===== src/rtl/alu_writeback_stage.sv =====
// alu_writeback_stage: registers ALU results, drives the register-file write port,
// owns ZERO/CARRY with interrupt save/restore, and forwards the pending write.
module alu_writeback_stage #(
    parameter int OPERAND_WIDTH = 8,
    parameter int ADDR_WIDTH    = 4,
    parameter int COUNT_WIDTH   = 16
) (
    input  logic                     clk,
    input  logic                     reset_n,
    input  logic                     alu_valid,
    input  logic [OPERAND_WIDTH-1:0] alu_result,
    input  logic                     alu_zero,
    input  logic                     alu_carry,
    input  logic [ADDR_WIDTH-1:0]    alu_dest,
    input  logic                     alu_wr_en,
    input  logic                     alu_upd_zero,
    input  logic                     alu_upd_carry,
    input  logic                     stall,
    input  logic                     flush,
    input  logic                     int_save,
    input  logic                     int_restore,
    output logic                     rf_we,
    output logic [ADDR_WIDTH-1:0]    rf_waddr,
    output logic [OPERAND_WIDTH-1:0] rf_wdata,
    output logic                     zero_flag,
    output logic                     carry_flag,
    output logic                     fwd_valid,
    output logic [ADDR_WIDTH-1:0]    fwd_addr,
    output logic [OPERAND_WIDTH-1:0] fwd_data,
    output logic [COUNT_WIDTH-1:0]   retired_count,
    output logic                     ctl_err
);
    logic                     accept;
    logic                     valid_q, valid_d, wr_en_q, wr_en_d, we_q, we_d;
    logic [ADDR_WIDTH-1:0]    dest_q, dest_d;
    logic [OPERAND_WIDTH-1:0] result_q, result_d;
    logic                     zero_q, zero_d, carry_q, carry_d;
    logic                     sav_zero_q, sav_zero_d, sav_carry_q, sav_carry_d;
    logic [COUNT_WIDTH-1:0]   count_q, count_d;
    logic                     err_q, err_d;
    logic                     do_save;

    assign accept  = alu_valid & ~stall & ~flush;
    assign do_save = int_save & ~int_restore;

    always_comb begin
        valid_d     = flush ? 1'b0 : stall ? valid_q : alu_valid;
        dest_d      = accept ? alu_dest : dest_q;
        result_d    = accept ? alu_result : result_q;
        wr_en_d     = accept ? alu_wr_en : wr_en_q;
        we_d        = accept & alu_wr_en;
        count_d     = accept ? count_q + 1'b1 : count_q;
        // Restore wins over a concurrent ALU flag update.
        zero_d      = int_restore ? sav_zero_q
                    : (accept & alu_upd_zero) ? alu_zero : zero_q;
        carry_d     = int_restore ? sav_carry_q
                    : (accept & alu_upd_carry) ? alu_carry : carry_q;
        sav_zero_d  = do_save ? zero_d : sav_zero_q;
        sav_carry_d = do_save ? carry_d : sav_carry_q;
        err_d       = err_q | (int_save & int_restore);
    end

    always_ff @(posedge clk or negedge reset_n) begin
        if (!reset_n) begin
            valid_q     <= 1'b0;
            dest_q      <= '0;
            result_q    <= '0;
            wr_en_q     <= 1'b0;
            we_q        <= 1'b0;
            count_q     <= '0;
            zero_q      <= 1'b0;
            carry_q     <= 1'b0;
            sav_zero_q  <= 1'b0;
            sav_carry_q <= 1'b0;
            err_q       <= 1'b0;
        end else begin
            valid_q     <= valid_d;
            dest_q      <= dest_d;
            result_q    <= result_d;
            wr_en_q     <= wr_en_d;
            we_q        <= we_d;
            count_q     <= count_d;
            zero_q      <= zero_d;
            carry_q     <= carry_d;
            sav_zero_q  <= sav_zero_d;
            sav_carry_q <= sav_carry_d;
            err_q       <= err_d;
        end
    end

    assign rf_we         = we_q;
    assign rf_waddr      = dest_q;
    assign rf_wdata      = result_q;
    assign zero_flag     = zero_q;
    assign carry_flag    = carry_q;
    assign fwd_valid     = valid_q & wr_en_q;
    assign fwd_addr      = dest_q;
    assign fwd_data      = result_q;
    assign retired_count = count_q;
    assign ctl_err       = err_q;
endmodule


===== config.mk =====
export PLATFORM = ihp-sg13g2
export DESIGN_NAME = alu_writeback_stage
export DESIGN_NICKNAME = d
export VERILOG_FILES = /design/src/rtl/alu_writeback_stage.sv
export SDC_FILE = /design/constraint.sdc
export NUM_CORES = 1
export LEC_CHECK = 0
export ABC_AREA = 1
export BUFFER_PORTS_ARGS = -buffer_cell sg13g2_buf_2
export CAP_MARGIN = 10
export CORE_ASPECT_RATIO = 1.2
export CORE_MARGIN = 20
export CORE_UTILIZATION = 43
export CTS_CLUSTER_DIAMETER = 30
export DETAILED_ROUTE_END_ITERATION = 6
export PLACE_DENSITY = 0.79
export SLEW_MARGIN = 30
export SYNTH_ARGS = -nofsm -noshare
export SYNTH_HDL_FRONTEND = slang
export SYNTH_SLANG_ARGS = --single-unit

===== constraint.sdc =====
create_clock -name clk -period 1.15 [get_ports clk]
set_input_delay 0.115 -clock clk [delete_from_list [all_inputs] [get_ports clk]]
set_output_delay 0.115 -clock clk [all_outputs]
set_load 0.01 [all_outputs]

---- Word-level counts from Yosys, hierarchy flattened ----
Index checks and enable logic that the tools add are counted.
operators by class
  eq/ne operators ......................... 1
  $add $sub $neg .......................... 1
  bitwise logic cells ..................... 12
  muxes and demuxes ....................... 6
operators by type and width
  kind                   number
  $add 16x1->16 const B  1
  $and 1x1->1            8
  $mux 1                 6
  $not 1->1              3
  $ne 2x1->1 const B     1
  $or 1x1->1             1
storage, ports and cells
  output and inout bits ................... 45
  flip-flop bits (word level) ............. 36

---- Logic depth before layout (Yosys ltp) ----
Gate-level depths: netlist of run 1.
  word-level depth ........................ 6
  mapped depth ............................ 9
  depth with buffers taken out ............ 9

---- Least setup slack after synthesis of run 1 ----
Ideal clock, no wire load.
  kind .................................... flip-flop to flip-flop
  start point ............................. register count_q[1], in the netlist retired_count[1]
  end point ............................... register count_q[15], in the netlist retired_count[15]
  path slack .............................. -0.126 ns
  stages on the path, launching flop included .. 9
  clock period less this slack ............ 1.276 ns
  arrival ................................. 1.153 ns
  buffers on the path ..................... 0
  path through ............................ dfrbpq_1 > nand2_2 > nor2_2 > nand3_1 > nor3_2 > nand3_1 > nor3_2 > nand3_1 > xnor2_1
between the ends
  word-level cells in the longest chain between the ends .. 1
RTL lines
  element                 RTL line  RTL
  start, declared         39        logic [COUNT_WIDTH-1:0] count_q, count_d;
  start signal, assigned  82        count_q <= count_d;
  $add 16x1->16           52        count_d = accept ? count_q + 1'b1 : count_q;
Every way passes these cells.
A chain may end at the register's enable or synchronous reset.

---- Worst setup path after layout of run 1 ----
Same ends and word-level chain as after synthesis.

==> results of run 1 <==
==> layer usage <==
layer / global-route usage, % / wire, µm
Metal5: 0 / 0
Metal4: 0 / 9
Metal3: 8.95 / 2620
Metal2: 13.3 / 2930
==> final timing paths <==
check	start	end	slack, ns	depth (start not counted)
max	retired_count[1]	retired_count[15]	-0.08	8
min	alu_wr_en	rf_we	0.06	2
max reg2reg	retired_count[1]	retired_count[15]	-0.08	8
min reg2reg	retired_count[15]	retired_count[15]	0.27	1
max in group asynchronous	reset_n	retired_count[2]	0.75	2
min in group asynchronous	reset_n	zero_flag	0.11	1
==> power groups by stage <==
stage / clock network, mW / logic (mW) / registers [mW]
3_5_place_dp: 0 / 0.553 / 2.04
5_1_grt: 0.684 / 0.609 / 2.03
2_1_floorplan: 0 / 0.190 / 2.09
4_1_cts: 0.632 / 0.559 / 2.02
3_3_place_gp: 0 / 0.545 / 2.03
6_report: 0.616 / 0.547 / 2.02
==> state kept, by name (all words and copies together) (netlist names) <==
name	flops
ctl_err	1
retired_count	16
valid_q	1
sav_carry_q	1
fwd_addr	4
rf_we	1
wr_en_q	1
zero_flag	1
carry_flag	1
fwd_data	8
sav_zero_q	1
==> cells in the mapped netlist <==
library cell / count / area share (%)
a21o_1: 2 / 0.93
a21oi_1: 7 / 2.3
buf_1: 14 / 3.7
dfrbpq_1: 36 / 64
inv_1: 11 / 2.2
mux2_1: 12 / 8.0
nand2_1: 11 / 2.9
nand2_2: 1 / 0.40
nand2b_1: 3 / 0.99
nand3_1: 5 / 1.7
nand3b_1: 1 / 0.46
nor2_1: 8 / 2.1
nor2_2: 1 / 0.40
nor2b_1: 4 / 1.3
nor3_2: 2 / 1.2
o21ai_1: 5 / 1.7
xnor2_1: 6 / 3.2
xor2_1: 4 / 2.1
==> cell type report <==
cell class	count	area [µm²]	area share, %
sequential	36	1770	48.9
multi-input combinational	72	818	22.6
timing repair buffer	92	800	22.1
clock buffer	12	152	4.21
inverter	11	59.9	1.65
clock inverter	4	21.8	0.601
==> what timing repair did <==
item | CTS | global route
pin swaps | 2 | 3
setup buffers | 2 | 3
setup endpoints to repair | 3 | 6
resized for setup | 0 | 3
==> kinds of logic after synthesis <==
logic type / share of synthesized area, %
DFF: 64.5
xor gates and xnor gates: 5.31
buffers and inverters: 5.90
AOI/OAI and AO/OA: 4.91
muxes: 7.96
and+or+nand+nor: 11.5
==> critical path, cell delays in order, from the launching register on <==
cell      delay (ns)
dfrbpq_2        0.19
nand2_2         0.05
nor2_2          0.07
nand3_1         0.12
nor3_2          0.11
nand3_1         0.14
nor3_2          0.13
nand3_1         0.16
xnor2_1         0.13
==> impl_metrics.csv, run 1 <==
group,metric,value,unit
drt,wl_per_cell,24.5,µm
global_route,antenna_found_initial,0,
place,place.gp.congestion,0.548,
final_layout,drive_gt1_share,40.5,%
timing,worst_pin_slew,0.223,ns
timing,period_needed,1.23,ns
drt,initialDrtViolationCount,47,
place,dp_slack,-0.0271,ns
timing,drv_fanout,0,
power,comb_power_share,17.2,%
global_route,grt_overflow,0,
clocking,cts.reportedPaths.clkPinSlew,0.04,ns
global_route,grt_max_degree,9,
worst_hold_path,min_path_type,"input pin to register",
power,p_int,2.55,mW
timing,setup_ws,-0.0836,ns
clocking,clock_sinks,36,
drt,drc,0,
clocking,cts_tree,"done",
power,seqPwrFrac,63.4,%
yosys,synth_cell_types,18,
clocking,cts_hold_buf,0,
clocking,max-clock-path-buffers,2,
final_layout,antenna_cells,0,
final_layout,design_area,3620,µm²
worst_setup_path,cp_data_arrival_time,1.34,ns
timing,holdWs,0.0580,ns
clocking,clk_latency,0.22,ns
timing,rsz0062_at_grt,"yes",
final_layout,area_growth,32.4,%
final_layout,fin_cells,227,
yosys,yosys_warnings,1,
global_route,grt_usage,5.43,%
yosys,synth-seq-area-share,64.5,%
final_layout,final_net_count,246,
die,start_util,45.4,%
clocking,cts_buffers,9,
die,core_area,6030,µm²
yosys,synth_cells,133,
die,die_w,113,µm
drt,antenna_left,0,
yosys,synth_area,2740,µm²
power,clockPowerShare,19.4,%
run_status,violations,"setup timing",
clocking,h-tree-depth,3,
yosys,syn_area_per_cell,20.6,µm²
worst_setup_path,critPathLaunchType,"register",
timing,setup_viol,6,
worst_setup_path,cp-end-kind,"register",
place,port_buffers,68,
place,hpwl,4400,µm
timing,finalClockSkew,0.00248,ns
run_status,status,"complete, but fails checks",
power,p_sw_share,19.8,%
power,powerDensity,877,nW/µm²
worst_setup_path,cp.required,1.25,ns
drt,drt_wl_total,5560,µm
die,dieHeight,127,µm
power,p_leak,172,nW
die,die_area,14400,µm²
global_route,grt_pass1_wl,8140,µm
power,ir_worst_vdd,6.44,mV
global_route,grt_pass1_vias,1245,
timing,maxSlewViolCount,0,
drt,drtPass1Iterations,4,
yosys,yosys_register_bits,36,
final_layout,most-common-layout-cells,"buf_2, dfrbpq_1, buf_1, inv_1, mux2_1",
timing,fmax,811,MHz
power,finalPower,3.18,mW
place,place_area,3400,µm²
die,tap_cells,0,
timing,hold_viol,0,
yosys,postSynthNetCount,157,
worst_setup_path,path_class,"register to register",
die,fp-row-count,22,
drt,via_per_inst,4.89,
place,dp_cells,206,
power,switching_power,629,µW
worst_setup_path,path_max_fanout,2,
final_layout,final_common_cell,"buf_2",
run,cap_viol_max_count,0,
timing,maxSlewHeadroom,91.1,%
final_layout,nFillCells,322,
timing,post-route-period-util,107,%
drt,via_count,1109,
clocking,root_buffer,"buf_4",
timing,fin_tns_setup,-0.356,ns
final_layout,utilization,60.1,%
die,num_io_pins,69,
(Power assumes the default switching activity.)
==> run 2: changes to the inputs <==
- CORE_UTILIZATION: 43 -> 45
- CTS_BUF_LIST: unset -> sg13g2_buf_8
- PLACE_DENSITY: 0.79 -> 0.82
==> run 2 against run 1 <==
Critical endpoint unchanged. Fmax grew 4.2%. Sequential share of layout area shrank 0.96 points. The flow still finishes with violations (setup timing). Worst hold slack better by 0.055 ns. Sequential power hardly changed. Critical path depth is the same. Utilization up 5.9 points. Clock power rose by 52%. Global-route usage rose by 0.26 points. Count of clock-buffer cells in the layout fell by 3. Clock skew grew 0.0019 ns. Flip-flop and latch count stayed put.
==> impl_metrics.csv, run 2 (synthesis results as in run 1) <==
group,metric,value,unit
run_status,status,"complete, but fails checks",
run_status,violations,"setup timing",
final_layout,fin_cells,227,
timing,worst_pin_slew,0.226,ns
power,switching_power,695,µW
timing,setup_viol,2,
die,core_area,5600,µm²
worst_setup_path,r2r_start,"retired_count[1]",
worst_setup_path,r2r_slack,-0.03,ns
clocking,cts_buffers,9,
timing,drv_fanout,0,
timing,rsz0062_at_grt,"yes",
clocking,h-tree-depth,3,
die,num_io_pins,69,
final_layout,nFillCells,281,
clocking,cts_tree,"done",
final_layout,multi_input_area,822,µm²
final_layout,final_common_cell,"buf_2",
final_layout,most-common-layout-cells,"buf_2, dfrbpq_1, buf_1, inv_1, mux2_1",
worst_setup_path,path_class,"register to register",
clocking,clock_sinks,36,
timing,post-route-period-util,103,%
die,start_util,48.9,%
place,port_buffers,68,
drt,routed-wl-metal4,44,µm
final_layout,drive_gt1_share,39.2,%
drt,via_count,1166,
global_route,grt_overflow,0,
place,place_area,3400,µm²
timing,hold_viol,0,
worst_setup_path,r2r-end,"retired_count[15]",
clocking,max-clock-path-buffers,2,
timing,fin_tns_setup,-0.0348,ns
worst_setup_path,cp_data_arrival_time,1.23,ns
die,die_w,111,µm
power,p_int,2.82,mW
global_route,antenna_found_initial,0,
final_layout,design_area,3700,µm²
timing,setup_ws,-0.0342,ns
worst_setup_path,rr_worst_depth,8,
final_layout,final_net_count,246,
worst_hold_path,min_delay_path_depth,2,
power,finalPower,3.52,mW
power,p_leak,144,nW
worst_hold_path,min_path_type,"input pin to register",
place,place.gp.congestion,0.541,
global_route,grt_pass1_wl,8240,µm
power,ir_worst_vdd,8.91,mV
drt,antenna_left,0,
place,hpwl,4710,µm
final_layout,utilization,66.0,%
clocking,clk_latency,0.17,ns
drt,via_per_inst,5.14,
final_layout,antenna_cells,0,
die,die_area,13900,µm²
timing,maxSlewViolCount,0,
worst_setup_path,path_max_fanout,3,
die,dieHeight,125,µm
worst_setup_path,cp.required,1.19,ns
drt,wl_metal3,1930,µm
clocking,root_buffer,"buf_8",
worst_setup_path,critPathCapture,"retired_count[15]",
clocking,cts_hold_buf,0,
worst_setup_path,cp-end-kind,"register",
drt,drt_wl_total,5740,µm
worst_setup_path,crit_start,"retired_count[1]",
drt,metal2Wirelength,3760,µm
timing,maxSlewHeadroom,91.0,%
drt,wl_per_cell,25.3,µm
power,powerDensity,951,nW/µm²
final_layout,largest_reg_flops,16,
power,comb_power_share,15.4,%
global_route,grt_usage,5.69,%
run,cap_viol_max_count,0,
place,dp_cells,206,
timing,fmax,844,MHz
power,p_sw_share,19.8,%
global_route,grt_max_degree,9,
drt,drc,0,
final_layout,area_growth,35.1,%
drt,drtPass1Iterations,4,
power,seqPwrFrac,58.0,%
power,clockPowerShare,26.6,%
die,tap_cells,0,
timing,finalClockSkew,0.00435,ns
final_layout,regArea,1770,µm²
clocking,cts.reportedPaths.clkPinSlew,0.03,ns
timing,period_needed,1.18,ns
global_route,grt_pass1_vias,1177,
drt,initialDrtViolationCount,41,
worst_setup_path,critPathLaunchType,"register",
die,fp-row-count,21,
[run 2: cell types whose count changed in the layout (fill, tap and decap cells not counted)]
cell     before  now
buf_1        22   23
buf_2        73   69
buf_4         9    0
buf_8         0    9
inv_1        15   18
nand2_1      10    9
nand2_2       2    3
[run 2: layer usage]
metal	GRT usage, %	share of wire (%)
Metal2	17.1	66
Metal3	6.99	34
Metal4	0	0.77
Metal5	0	0
[run 2: worst min path at each step]
stage | startpoint | end | slack, ns
finish | alu_wr_en | rf_we | 0.11
global route | alu_wr_en | rf_we | 0.11
CTS | alu_wr_en | rf_we | 0.11
detailed placement | ctl_err | ctl_err | 0.27
global placement | retired_count[15] | retired_count[15] | 0.27
floorplan | reset_n | carry_flag | 0.21
[run 2: area by class of cell]
| class | instances | share of cell area, % |
|---|---|---|
| sequential | 36 | 47.9 |
| multi-input combinational | 72 | 22.2 |
| timing repair buffer | 92 | 21.5 |
| clock buffer | 9 | 5.74 |
| inverter | 11 | 1.62 |
| clock inverter | 7 | 1.03 |
[run 2: stage by stage]
step / setup WS [ns] / hold slack, ns
floorplan: -0.0855 / 0.212
global placement: 0.0303 / 0.270
detailed placement: -0.00865 / 0.274
CTS: -0.0178 / 0.106
global route: -0.125 / 0.105
finish: -0.0342 / 0.113
[run 2: repair_timing]
item | in CTS | in global routing
endpoints found under the hold margin | 0 | 0
gates resized for setup | 1 | 3
setup endpoints to repair | 2 | 6
pin swaps | 0 | 2
cloned | 0 | 0
setup buffers | 0 | 5
[run 2: worst max-delay path, cell delays in order (launching register included)]
cell	delay, ns
dfrbpq_2	0.19
nand2_2	0.05
nor2_2	0.07
nand3_1	0.12
nor3_2	0.10
nand3_1	0.12
nor3_2	0.14
nand3_1	0.15
xnor2_1	0.12
[run 2: power groups by stage]
stage	registers (mW)	logic, mW	clock network, mW
2_1_floorplan	2.09	0.190	0
3_3_place_gp	2.03	0.530	0
3_5_place_dp	2.05	0.539	0
4_1_cts	2.04	0.546	0.952
5_1_grt	2.05	0.589	1.00
6_report	2.04	0.542	0.935
==> run 3: changes to the inputs <==
- ABC_AREA: 1 -> unset
- GPL_ROUTABILITY_DRIVEN: unset -> 0
==> run 3 against run 2 <==
The flow now finishes without violations. Clock power down 2%. Global-route usage hardly changed. Worst setup slack better by 0.13 ns. Cell count shrank 12%. Flip-flop and latch count stayed put. Non-clock buffer count shrank 11. Sequential power up 3%. Synthesized area up 3.1%. Critical endpoint is now retired_count[8]. Die area up 2.0%. Fmax grew 13%. First-iteration DRC count fell by 12%.
==> impl_metrics.csv, run 3 <==
group,metric,value,unit
run_status,status,"finished, final reports clean",
timing,worst_pin_slew,0.222,ns
die,die_w,112,µm
final_layout,most-common-layout-cells,"buf_2, dfrbpq_1, mux2_1, xnor2_1, buf_8",
drt,via_per_inst,5.36,
timing,rsz0062_at_grt,"no",
timing,drv_fanout,0,
timing,post-route-period-util,91.3,%
timing,fin_tns_setup,0,ns
clocking,clk_latency,0.17,ns
worst_setup_path,critical_path.top_delay_family,"simple AND/OR/NAND/NOR gates",
die,die_area,14200,µm²
timing,finalClockSkew,0.00186,ns
global_route,grt_max_degree,9,
clocking,cts_tree,"done",
worst_hold_path,min_path_type,"input pin to register",
yosys,postSynthNetCount,144,
power,p_int,2.88,mW
final_layout,antenna_cells,0,
drt,drc,0,
global_route,grt_overflow,0,
place,port_buffers,68,
final_layout,utilization,60.9,%
yosys,synth_cells,120,
drt,drtPass1Iterations,4,
run,cap_viol_max_count,0,
drt,initialDrtViolationCount,36,
yosys,synth.top_cells.by_area,"dfrbpq_1, mux2_1, xnor2_1",
drt,antenna_left,0,
global_route,grt_usage,5.71,%
yosys,synthFlopType,"dfrbpq_1",
power,seqPwrFrac,59.0,%
clocking,cts.reportedPaths.clkPinSlew,0.03,ns
worst_setup_path,cp-end-kind,"register",
clocking,cts_hold_buf,0,
worst_setup_path,crit_path_top_delay_cell,"dfrbpq_1",
timing,period_needed,1.05,ns
worst_setup_path,crit_chain,"nand3_1, nor4_2, buf_2, nand4_1, xnor2_1",
worst_setup_path,critPathLaunchType,"register",
worst_setup_path,critPathBufInv,1,
die,start_util,47.1,%
die,dieHeight,127,µm
clocking,max-clock-path-buffers,2,
power,p_leak,172,nW
drt,wl_per_cell,27.9,µm
timing,setup_viol,0,
yosys,syn_area_per_cell,23.5,µm²
timing,maxSlewHeadroom,91.1,%
yosys,synth_area,2820,µm²
drt,drt_wl_total,5540,µm
worst_setup_path,path_max_fanout,8,
yosys,yosysMostFrequentCell,"dfrbpq_1",
global_route,grt_pass1_wl,8220,µm
clocking,clock_sinks,36,
global_route,antenna_found_initial,0,
final_layout,nFillCells,308,
die,num_io_pins,69,
power,ir_worst_vdd,6.51,mV
clocking,post-cts-setup-buffers,0,
clocking,cts_buffers,9,
timing,hold_viol,0,
worst_setup_path,path_class,"register to register",
clocking,root_buffer,"buf_8",
clocking,cts_resized,0,
worst_setup_path,r2r_start,"retired_count[2]",
drt,via_count,1067,
worst_hold_path,worstHoldStart,"alu_wr_en",
power,comb_power_share,15.1,%
timing,maxSlewViolCount,0,
final_layout,final_net_count,221,
clocking,h-tree-depth,3,
yosys,synth-seq-area-share,62.5,%
yosys,yosys_warnings,1,
global_route,grt_pass1_vias,1128,
worst_setup_path,crit_start,"retired_count[2]",
final_layout,final_common_cell,"buf_2",
yosys,synth_area_leader_cell,"dfrbpq_1",
final_layout,largest_reg_flops,16,
yosys,synth_cell_types,21,
power,finalPower,3.56,mW
power,p_sw_share,19.1,%
die,tap_cells,0,
worst_setup_path,cp.required,1.20,ns
final_layout,multi_input_area,902,µm²
place,hpwl,4520,µm
worst_setup_path,cp_slowest_stage_delay,0.21,ns
yosys,synth.top_cell.area_share,62.5,%
timing,fmax,952,MHz
worst_setup_path,cp_data_arrival_time,1.10,ns
power,switching_power,679,µW
final_layout,regArea,1760,µm²
die,core_area,5990,µm²
die,fp-row-count,22,
final_layout,area_growth,29.3,%
power,clockPowerShare,25.8,%
yosys,yosys_register_bits,36,
power,powerDensity,977,nW/µm²
final_layout,drive_gt1_share,42.7,%
yosys,synth_common_cells,"dfrbpq_1, mux2_1, buf_1, xnor2_1, nand2_1",
## run 3: cell types whose count changed after synthesis, sizes merged, moves of 2 or more
cell and change:
nand2 -6, and2 +5, inv -9, nor2b -3, nand4 +4, o21ai -5
a21oi -6, xnor2 +6, nand2b -2, and4 +2, mux2 +7, nor2 -8
## run 3: cell type report
cell class / count / share of cell area [%]
repair buffers: 81 / 20.2
inverters: 2 / 0.299
clock buffers: 9 / 5.82
clock inverters: 4 / 0.597
multi-input cells: 67 / 24.7
flip-flops and latches: 36 / 48.4
## run 3: power by group through the flow
stage	clock network (mW)	logic, mW	registers (mW)
global placement	0	0.538	2.10
finish	0.919	0.539	2.10
global route	0.986	0.581	2.13
floorplan	0	0.213	2.15
CTS	0.932	0.551	2.11
detailed placement	0	0.548	2.12
## run 3: worst paths after layout
check | endpoint | slack (ns) | cells past startpoint
max reg2reg | retired_count[8] | 0.1 | 5
max | retired_count[8] | 0.1 | 5
min reg2reg | retired_count[15] | 0.28 | 1
min | rf_we | 0.10 | 2
max in group asynchronous | retired_count[11] | 0.61 | 3
min in group asynchronous | fwd_data[1] | 0.17 | 1
## run 3: worst register-to-register path, stage delays in order (launching register included)
cell and delay (ns):
dfrbpq_1 0.21, nand3_1 0.13, nor4_2 0.16, buf_2 0.16
nand4_1 0.15, xnor2_1 0.12
## run 3: through the flow
| step | hold slack (ns) | instance area (µm²) | std cells | setup WS, ns |
|---|---|---|---|---|
| global placement | 0.269 | 3410 | 186 | 0.108 |
| CTS | 0.0993 | 3640 | 199 | 0.0281 |
| floorplan | 0.168 | 2820 | 120 | 0.154 |
| global route | 0.104 | 3650 | 199 | 0.00754 |
| detailed placement | 0.273 | 3410 | 186 | 0.0412 |
| finish | 0.104 | 3650 | 199 | 0.0997 |
## run 3: kinds of logic after synthesis
kind of cell	synth area share, %
AO/OA/AOI/OAI	0.772
buffers and inverters	5.47
XOR/XNOR	8.24
AND/OR/NAND/NOR	10.7
multiplexers	12.2
flip-flops	62.5
## run 3: routing by layer
metal / track usage, % / routed length (µm) / part of all wire [%]
Metal4: 0 / 10 / 0.18
Metal5: 0 / 0 / 0
Metal2: 16.3 / 3510 / 63
Metal3: 7.74 / 2030 / 37
